===== config.mk =====
export PLATFORM = ihp-sg13g2
export DESIGN_NAME = uart_tx_slave
export DESIGN_NICKNAME = d
export VERILOG_FILES = /design/src/rtl/riscV_unrn_pkg.sv /design/src/rtl/uart_tx_fifo.sv /design/src/rtl/uart_tx_slave.sv
export SDC_FILE = /design/constraint.sdc
export NUM_CORES = 1
export LEC_CHECK = 0
export BUFFER_PORTS_ARGS = -buffer_cell sg13g2_buf_2
export CORE_MARGIN = 20
export CORE_UTILIZATION = 25
export DETAILED_ROUTE_END_ITERATION = 10
export PLACE_DENSITY = 0.5
export SETUP_SLACK_MARGIN = 0.3
export SLEW_MARGIN = 40
export SYNTH_ARGS = -nofsm -noshare
export SYNTH_HDL_FRONTEND = slang
export SYNTH_SLANG_ARGS = --single-unit

===== constraint.sdc =====
create_clock -name clk -period 2.3 [get_ports clk]
set_input_delay 0.46 -clock clk [delete_from_list [all_inputs] [get_ports clk]]
set_output_delay 0.46 -clock clk [all_outputs]
set_load 0.1 [all_outputs]

===== src/rtl/riscV_unrn_pkg.sv =====
// Shared definitions for the memory-mapped UART transmitter: register map,
// STATUS bit layout, transmit FSM states and the MemoryBus command/result types.
package riscV_unrn_pkg;

    localparam logic [1:0] UART_TXDATA_OFS  = 2'd0;
    localparam logic [1:0] UART_STATUS_OFS  = 2'd1;
    localparam logic [1:0] UART_BAUDDIV_OFS = 2'd2;

    localparam int UART_STATUS_BUSY_BIT  = 0;
    localparam int UART_STATUS_FULL_BIT  = 1;
    localparam int UART_STATUS_EMPTY_BIT = 2;
    localparam int UART_STATUS_OVF_BIT   = 3;
    localparam int UART_STATUS_LEVEL_LSB = 4;

    typedef enum logic [1:0] {IDLE, START, DATA, STOP} uart_tx_state_t;

    typedef struct packed {
        logic        mem_read;
        logic [3:0]  mask_byte;
        logic [31:0] write_data;
    } mem_bus_cmd_t;

    typedef logic [31:0] mem_bus_result_t;

    // The STATUS level field is 4 bits wide; deeper buffers report 15.
    function automatic logic [3:0] uart_sat_level(input int unsigned level);
        return (level > 15) ? 4'hF : 4'(level);
    endfunction

endpackage


===== src/rtl/uart_tx_fifo.sv =====
// Byte FIFO for the UART transmitter: power-of-2 depth, simultaneous push/pop
// accepted when full, exposes fill level and head entry.
module uart_tx_fifo #(
    parameter int DEPTH = 8
) (
    input  logic                     clk,
    input  logic                     rst,
    input  logic                     push,
    input  logic                     pop,
    input  logic [7:0]               push_data,
    output logic                     full,
    output logic                     empty,
    output logic [$clog2(DEPTH):0]   level,
    output logic [7:0]               head
);

    localparam int AW = $clog2(DEPTH);
    localparam int LW = AW + 1;

    logic [7:0]    mem [DEPTH];
    logic [AW-1:0] wr_ptr;
    logic [AW-1:0] rd_ptr;
    logic          do_push;
    logic          do_pop;

    assign full    = (level == LW'(DEPTH));
    assign empty   = (level == '0);
    assign do_pop  = pop && !empty;
    assign do_push = push && (!full || do_pop);
    assign head    = mem[rd_ptr];

    // NOTE: storage has no reset; the pointers and level define which entries are valid.
    always_ff @(posedge clk) begin
        if (do_push)
            mem[wr_ptr] <= push_data;
    end

    // NOTE: sequential state uses non-blocking assignments so every flop samples pre-edge values.
    always_ff @(posedge clk or posedge rst) begin
        if (rst) begin
            wr_ptr <= '0;
            rd_ptr <= '0;
            level  <= '0;
        end else begin
            if (do_push)
                wr_ptr <= wr_ptr + AW'(1);
            if (do_pop)
                rd_ptr <= rd_ptr + AW'(1);
            case ({do_push, do_pop})
                2'b10:   level <= level + LW'(1);
                2'b01:   level <= level - LW'(1);
                default: level <= level;
            endcase
        end
    end

endmodule


===== src/rtl/uart_tx_slave.sv =====
// Memory-mapped 8N1 UART transmitter (slave 2, 4-word window). Define
// UART_TX_FIFO_EN for a FIFO_DEPTH-entry buffer; otherwise one holding register.
module uart_tx_slave
    import riscV_unrn_pkg::*;
#(
    parameter int DEFAULT_DIV = 434,
    parameter int FIFO_DEPTH  = 8
) (
    input  logic            clk,
    input  logic            rst,
    input  logic [1:0]      bus_address,
    input  logic            we,
    input  mem_bus_cmd_t    cmd,
    output mem_bus_result_t result,
    output logic            tx,
    output logic            tx_busy
);

    logic           push_req;
    logic           pop;
    logic           buf_full;
    logic           buf_empty;
    logic [7:0]     buf_head;
    int unsigned    fill;
    logic           overflow;
    logic [15:0]    baud_div;
    logic [15:0]    baud_wr;
    logic [15:0]    frame_div;
    logic [15:0]    bit_cnt;
    logic [2:0]     bit_idx;
    logic [7:0]     shift;
    logic [7:0]     status;
    logic           bit_done;
    uart_tx_state_t state;
    logic           unused_cmd;

    assign unused_cmd = &{1'b0, cmd.write_data[31:16], cmd.mask_byte[3:2]};

    assign push_req = we && (bus_address == UART_TXDATA_OFS) && cmd.mask_byte[0];
    assign bit_done = (bit_cnt == 16'd1);
    // The FSM pops from IDLE, or at the end of a stop bit for back-to-back frames.
    assign pop      = !buf_empty && ((state == IDLE) || ((state == STOP) && bit_done));
    assign tx_busy  = (state != IDLE) || !buf_empty;

`ifdef UART_TX_FIFO_EN
    logic [$clog2(FIFO_DEPTH):0] fifo_level;

    uart_tx_fifo #(.DEPTH(FIFO_DEPTH)) u_fifo (
        .clk       (clk),
        .rst       (rst),
        .push      (push_req),
        .pop       (pop),
        .push_data (cmd.write_data[7:0]),
        .full      (buf_full),
        .empty     (buf_empty),
        .level     (fifo_level),
        .head      (buf_head)
    );

    assign fill = 32'(fifo_level);
`else
    localparam int unused_fifo_depth = FIFO_DEPTH;

    logic       hold_valid;
    logic [7:0] hold_data;

    always_ff @(posedge clk or posedge rst) begin
        if (rst) begin
            hold_valid <= 1'b0;
            hold_data  <= '0;
        end else if (push_req && (!hold_valid || pop)) begin
            hold_valid <= 1'b1;
            hold_data  <= cmd.write_data[7:0];
        end else if (pop) begin
            hold_valid <= 1'b0;
        end
    end

    assign buf_full  = hold_valid;
    assign buf_empty = !hold_valid;
    assign buf_head  = hold_data;
    assign fill      = hold_valid ? 32'd1 : 32'd0;
`endif

    assign baud_wr = {cmd.mask_byte[1] ? cmd.write_data[15:8] : baud_div[15:8],
                      cmd.mask_byte[0] ? cmd.write_data[7:0]  : baud_div[7:0]};

    always_ff @(posedge clk or posedge rst) begin
        if (rst) begin
            overflow <= 1'b0;
            baud_div <= 16'(DEFAULT_DIV);
        end else begin
            if (push_req && buf_full && !pop)
                overflow <= 1'b1;
            else if (we && (bus_address == UART_STATUS_OFS) && cmd.mask_byte[0]
                     && cmd.write_data[UART_STATUS_OVF_BIT])
                overflow <= 1'b0;
            if (we && (bus_address == UART_BAUDDIV_OFS))
                baud_div <= (baud_wr == 16'd0) ? 16'd1 : baud_wr;
        end
    end

    // NOTE: every always_comb output gets a default first so no path can infer a latch.
    always_comb begin
        status = '0;
        status[UART_STATUS_BUSY_BIT]  = tx_busy;
        status[UART_STATUS_FULL_BIT]  = buf_full;
        status[UART_STATUS_EMPTY_BIT] = buf_empty;
        status[UART_STATUS_OVF_BIT]   = overflow;
        status[UART_STATUS_LEVEL_LSB +: 4] = uart_sat_level(fill);

        result = '0;
        if (cmd.mem_read) begin
            case (bus_address)
                UART_STATUS_OFS:  result = {24'd0, status};
                UART_BAUDDIV_OFS: result = {16'd0, baud_div};
                default:          result = '0;
            endcase
        end
    end

    // Frame divisor is captured at each frame start so mid-frame BAUDDIV writes wait.
    always_ff @(posedge clk or posedge rst) begin
        if (rst) begin
            state     <= IDLE;
            tx        <= 1'b1;
            shift     <= '0;
            bit_cnt   <= 16'd1;
            frame_div <= 16'd1;
            bit_idx   <= '0;
        end else begin
            case (state)
                IDLE: begin
                    tx <= 1'b1;
                    if (pop) begin
                        shift     <= buf_head;
                        frame_div <= baud_div;
                        bit_cnt   <= baud_div;
                        tx        <= 1'b0;
                        state     <= START;
                    end
                end
                START: begin
                    if (bit_done) begin
                        bit_cnt <= frame_div;
                        bit_idx <= '0;
                        tx      <= shift[0];
                        state   <= DATA;
                    end else begin
                        bit_cnt <= bit_cnt - 16'd1;
                    end
                end
                DATA: begin
                    if (bit_done) begin
                        bit_cnt <= frame_div;
                        bit_idx <= bit_idx + 3'd1;
                        if (bit_idx == 3'd7) begin
                            tx    <= 1'b1;
                            state <= STOP;
                        end else begin
                            shift <= shift >> 1;
                            tx    <= shift[1];
                        end
                    end else begin
                        bit_cnt <= bit_cnt - 16'd1;
                    end
                end
                STOP: begin
                    if (bit_done) begin
                        if (pop) begin
                            shift     <= buf_head;
                            frame_div <= baud_div;
                            bit_cnt   <= baud_div;
                            tx        <= 1'b0;
                            state     <= START;
                        end else begin
                            state <= IDLE;
                        end
                    end else begin
                        bit_cnt <= bit_cnt - 16'd1;
                    end
                end
                default: begin
                    tx    <= 1'b1;
                    state <= IDLE;
                end
            endcase
        end
    end

endmodule


### Word-level counts from Yosys, hierarchy flattened

Index checks and enable logic that the tools add are counted.

| storage, ports and cells | value |
|---|---|
| bits in registers | 72 |

| cells by class | value |
|---|---|
| $add $sub $neg | 2 |
| $lt $le $gt $ge | 1 |
| eq/ne operators | 14 |
| muxes and demuxes | 39 |
| reduce and logical (&&, ||, !) cells | 31 |

Operators by type and width:

| operator | count |
|---|---|
| $mux 16 | 7 |
| $pmux 16 s2 | 2 |
| $mux 8 | 6 |
| $pmux 16 s3 | 1 |
| $pmux 8 s3 | 1 |
| $eq 16x1->1 const B | 1 |
| $logic_not 16->1 | 1 |
| $sub 16x1->16 const B | 1 |
| $ne 2x2->1 const B | 7 |
| $logic_and 1x1->1 | 11 |
| $mux 1 | 11 |
| $mux 2 | 5 |
| $reduce_bool 2->1 | 5 |
| $pmux 2 s4 | 1 |
| $reduce_and 4->1 | 2 |
| $eq 2x2->1 const B | 3 |
| $mux 3 | 2 |
| $pmux 3 s2 | 1 |
| $reduce_and 5->1 | 1 |
| $eq 2x1->1 const B | 2 |
| $gt 1x4->1 const B | 1 |
| $logic_not 2->1 | 2 |
| $mux 4 | 1 |
| $pmux 1 s4 | 1 |
| other kinds (8) | 11 |

### Depth between registers and ports, before layout

| depth | value |
|---|---|
| depth after elaboration | 7 |
| depth in mapped cells | 10 |
| gate-level depth less buffers | 6 |

### Least setup slack after synthesis

OpenSTA, ideal clock, no wires.

| timing path | value |
|---|---|
| path type | register -> output |
| from | reg state[0] |
| to | out result[0] |
| data arrival time | 1.540 ns |
| path slack | 0.300 ns |
| cell stages (with the launch flop) | 7 |
| path through | dfrbpq_1 > buf_2 > nor2_1 > buf_4 > nand2_1 > a22oi_1 > nor2b_1 |

| on the way | value |
|---|---|
| cells in the longest elaborated chain, start to end | 4 |

Ends and longest elaborated chain:

| item | RTL line | RTL |
|---|---|---|
| start: declaration | uart_tx_slave.sv:34 | `uart_tx_state_t state;` |
| start signal: assignment | uart_tx_slave.sv:125 | `state <= IDLE;` |
| start signal: assignment | uart_tx_slave.sv:140 | `state <= START;` |
| start signal: assignment | uart_tx_slave.sv:148 | `state <= DATA;` |
| $reduce_bool 2->1 | uart_tx_slave.sv:43 | `assign tx_busy = (state != IDLE) \|\| !buf_empty;` |
| $logic_or 1x1->1 | uart_tx_slave.sv:43 |  |
| net tx_busy | uart_tx_slave.sv:16 | `output logic tx_busy` |
| $pmux 16 s2 | uart_tx_slave.sv:114 | `case (bus_address)` |
| $mux 16 | uart_tx_slave.sv:113 | `if (cmd.mem_read) begin` |
| end: declaration | uart_tx_slave.sv:14 | `output mem_bus_result_t result,` |

The timed path passes the listed nets, and every way through them passes these cells.

### Final worst setup path

| timing path | value |
|---|---|
| from | reg bit_cnt[4] |
| to | reg frame_div[12] |

| on the way | value |
|---|---|
| cells in the longest elaborated chain, start to end | 7 |
| elaborated cells between the ends (all ways) | 9 |
| classes of those cells | eq/ne: 2; mux: 3; reduce/logical: 4 |

Ends and longest elaborated chain:

| item | RTL line | RTL |
|---|---|---|
| start: declaration | uart_tx_slave.sv:29 | `logic [15:0] bit_cnt;` |
| start signal: assignment | uart_tx_slave.sv:138 | `bit_cnt <= baud_div;` |
| start signal: assignment | uart_tx_slave.sv:145 | `bit_cnt <= frame_div;` |
| start signal: assignment | uart_tx_slave.sv:150 | `bit_cnt <= bit_cnt - 16'd1;` |
| $eq 16x1->1 (*) | uart_tx_slave.sv:40 | `assign bit_done = (bit_cnt == 16'd1);` |
| $logic_and 1x1->1 | uart_tx_slave.sv:42 | `assign pop = !buf_empty && ((state == IDLE) \|\| ((state == STOP) && bit_done));` |
| $logic_or 1x1->1 | uart_tx_slave.sv:42 |  |
| $logic_and 1x1->1 | uart_tx_slave.sv:42 |  |
| $mux 16 (2 in series) | - |  |
| $pmux 16 s2 | - |  |
| end signal: assignment | uart_tx_slave.sv:137 | `frame_div <= baud_div;` |
| end signal: assignment | uart_tx_slave.sv:172 | `frame_div <= baud_div;` |
| end: declaration | uart_tx_slave.sv:28 | `logic [15:0] frame_div;` |

Mark *: on every way between the ends. The rest lies on a longest branch, timed or not. The select of a mux whose other input is x is not followed.
A chain may end at the register's enable or synchronous reset.

==> run metrics <==
Metal3 Usage GRT 8.39%; cell internal pwr 4.01 mW; core box area around 30000 µm²; Yosys top cell area share between 40% and 50%; Final GP Congestion between 0.5 and 0.6; initial antenna violation count 0; vias in the first global route between 3k and 4k; # DRC 0; max-fanout violation count 1; outcome finished, violations left; Metal2 usage 11.4%; slew at the pin closest to its max-slew limit about 0.43 ns; Worst-path clk slew ~0.03 ns; clock network power share between 20% and 30%; Arr. time, crit path about 2.0 ns; Yosys cell types 34; Mapped Cells roughly 480; DP Area approximately 8000 µm²; final antenna-violating net count 0; final setup fails 0; sequential element share of the synthesized area about 46%; diodes inserted 0; number of post-CTS setup repair buffers 0; final WL about 17000 µm; Pwr per Cell Area between 600 and 700 nW/µm²; DRT Pass-1 Iters 4; maximum clock path buffer count 2; Post-Syn Area 7670 µm²; Metal4 GRT Util less than 1%; routed vias/inst about 6.5; leakage power approximately 1400 nW; grt peak-use layer Metal2; Peak VDD IR around 4.4 mV; crit-path cells or4_1 -> nor4_2 -> a21oi_2 -> nand2b_1 -> buf_1 -> mux2_1; failing checks fanout limit; Root Buffer buf_8; IO Pins 76; CP max stage delay roughly 0.38 ns; Tot GR Track Use under 10%; switching fraction of total power 27.8%; design area 8810 µm²; 1st-iter DRT viols ~220; Net Sw Power between 1.5 and 2 mW; sequential power share between 40% and 50%; Hold Buf Count CTS 0; CTS buffer count 17; TritonCTS Sinks between 70 and 80; n_taps 0; chip height 215 µm; hpwl dp around 13000 µm; via count around 3.7k; CP max-delay cell nor4_2; clock latency on the worst-skew pair approximately 0.3 ns; min cycle time layout 1.83 ns; # resized after CTS 0; syn avg cell area 16.1 µm²; Fin Setup TNS 0 ns; relative slew slack 82.9%; Core Rows 45; width of the die 215 µm; Hold Vio Cnt, Final 0; port bufs 41; Fmax achieved around 0.55 GHz; final-report max-slew violation count 0; area leader, netlist dfrbpq_1; max-cap check violation count 0; startpoint types flip-flop; H-Tree Depth 4; synth top area cells dfrbpq_1, mux2_1, o21ai_1; Starting Density between 20% and 30%; GRT overflow 0; Final Net Count 595; RSZ-0062 raised after global routing no; most common library cells after synthesis dfrbpq_1, o21ai_1, nand2_1, buf_1, mux2_1; largest net degree at the start of global routing 17; FILL cells ~2k; die area ~46000 µm²; Avg WL per Cell just under 30 µm; Tcrit/Tclk final about 80%; WS Path Type reg -> reg; first-pass GRT wire length approximately 26000 µm; final instance count without filler cells approximately 560; FF-to-FF setup slack around 0.47 ns; CP max FO 8; synth-to-layout area growth 14.7%; Syn. warnings 1; crit end category flip-flop; Seq cells post-synth 72; main flop type after synthesis dfrbpq_1; cell with the most instances after synthesis dfrbpq_1; Layout Skew 0.0111 ns; CP Data Required Time approximately 2.5 ns; share of cells above drive strength 1 11.4%; worst min path class reg -> reg; Comb power frac approximately a quarter; CTS tree done; Post-Place Cells between 500 and 600
==> through the flow <==
stage / setup WS, ns / total power, mW / util (%) / hold slack, ns
6_report: 0.467 / 5.55 / 29.6 / 0.285
5_1_grt: 0.314 / 5.84 / 29.6 / 0.300
4_1_cts: 0.473 / 5.58 / 29.6 / 0.287
3_5_place_dp: 0.490 / 4.06 / 27.0 / 0.280
3_3_place_gp: 0.490 / 4.04 / 27.0 / 0.275
2_1_floorplan: 0.378 / 3.72 / - / 0.263
==> cells by family after synthesis <==
kind of cell	synth area share, %
DFF	46.0
other	0.0946
AOI/OAI and AO/OA	13.9
muxes	8.51
xor gates and xnor gates	2.27
buffers and inverters	7.83
and+or+nand+nor	21.4
==> state kept, by name, indices dropped and copies added (netlist names) <==
signal     cells
tx             1
bit_idx        3
buf_full       1
bit_cnt       16
state          2
shift          8
buf_head       8
frame_div     16
overflow       1
baud_div      16
==> power by group through the flow <==
stage / combinational, mW / clock [mW] / sequential (mW)
final: 1.36 / 1.49 / 2.70
after global routing: 1.51 / 1.58 / 2.76
after CTS: 1.35 / 1.52 / 2.71
after detailed placement: 1.34 / 0 / 2.72
after global placement: 1.33 / 0 / 2.71
after floorplan: 1.16 / 0 / 2.57
==> critical path: cells and delay by family, from the launching register on <==
kind | cells | cell delay, ns
AND/OR/NAND/NOR | 3 | 0.91
buffers and inverters | 1 | 0.24
flip-flops | 1 | 0.20
AO/OA/AOI/OAI | 1 | 0.18
multiplexers | 1 | 0.18
==> cell usage in the layout, fill, tap and decap left out <==
cell type	count
a21o_1	1
a21oi_1	20
a21oi_2	1
a221oi_1	6
a22oi_1	22
and2_1	23
and3_1	3
buf_1	52
buf_16	16
buf_2	41
buf_8	1
dfrbpq_1	72
inv_1	22
mux2_1	36
nand2_1	41
nand2_2	1
nand2b_1	12
nand3_1	18
nand3b_1	3
nand4_1	15
nor2_1	24
nor2_2	1
nor2b_1	13
nor2b_2	1
nor3_1	8
nor4_1	6
nor4_2	2
o21ai_1	59
or2_1	7
or3_1	1
or4_1	3
tielo	16
xnor2_1	7
xor2_1	5
==> area by class of cell <==
cell class                      instances  area (µm²)  area share [%]
Timing Repair Buffer                   93         749            8.51
Tie cell                               16         116            1.32
Multi-Input combinational cell        339        3540            40.2
Clock inverter                          8        43.5           0.495
Inverter                               14        76.2           0.865
Clock buffer                           17         749            8.51
Sequential cell                        72        3530            40.1
==> path summary, 6_finish.rpt <==
check,from,endpoint,depth (start not counted)
worst max-delay path,bit_cnt[4]$_DFF_PP0_,frame_div[12]$_DFFE_PP0P_,6
worst min-delay path,shift[4]$_DFFE_PP0P_,shift[4]$_DFFE_PP0P_,2
worst max register to register,bit_cnt[4]$_DFF_PP0_,frame_div[12]$_DFFE_PP0P_,6
worst min register to register,shift[4]$_DFFE_PP0P_,shift[4]$_DFFE_PP0P_,2
max in group asynchronous,rst,bit_cnt[14]$_DFF_PP0_,4
min in group asynchronous,rst,shift[1]$_DFFE_PP0P_,2
==> metal layers <==
| metal | part of all wire [%] | routed length [µm] |
|---|---|---|
| Metal3 | 46 | 7720 |
| Metal5 | 0 | 0 |
| Metal2 | 49 | 8100 |
| Metal4 | 4.7 | 785 |
Note: power is estimated with default switching activity, not from simulation.
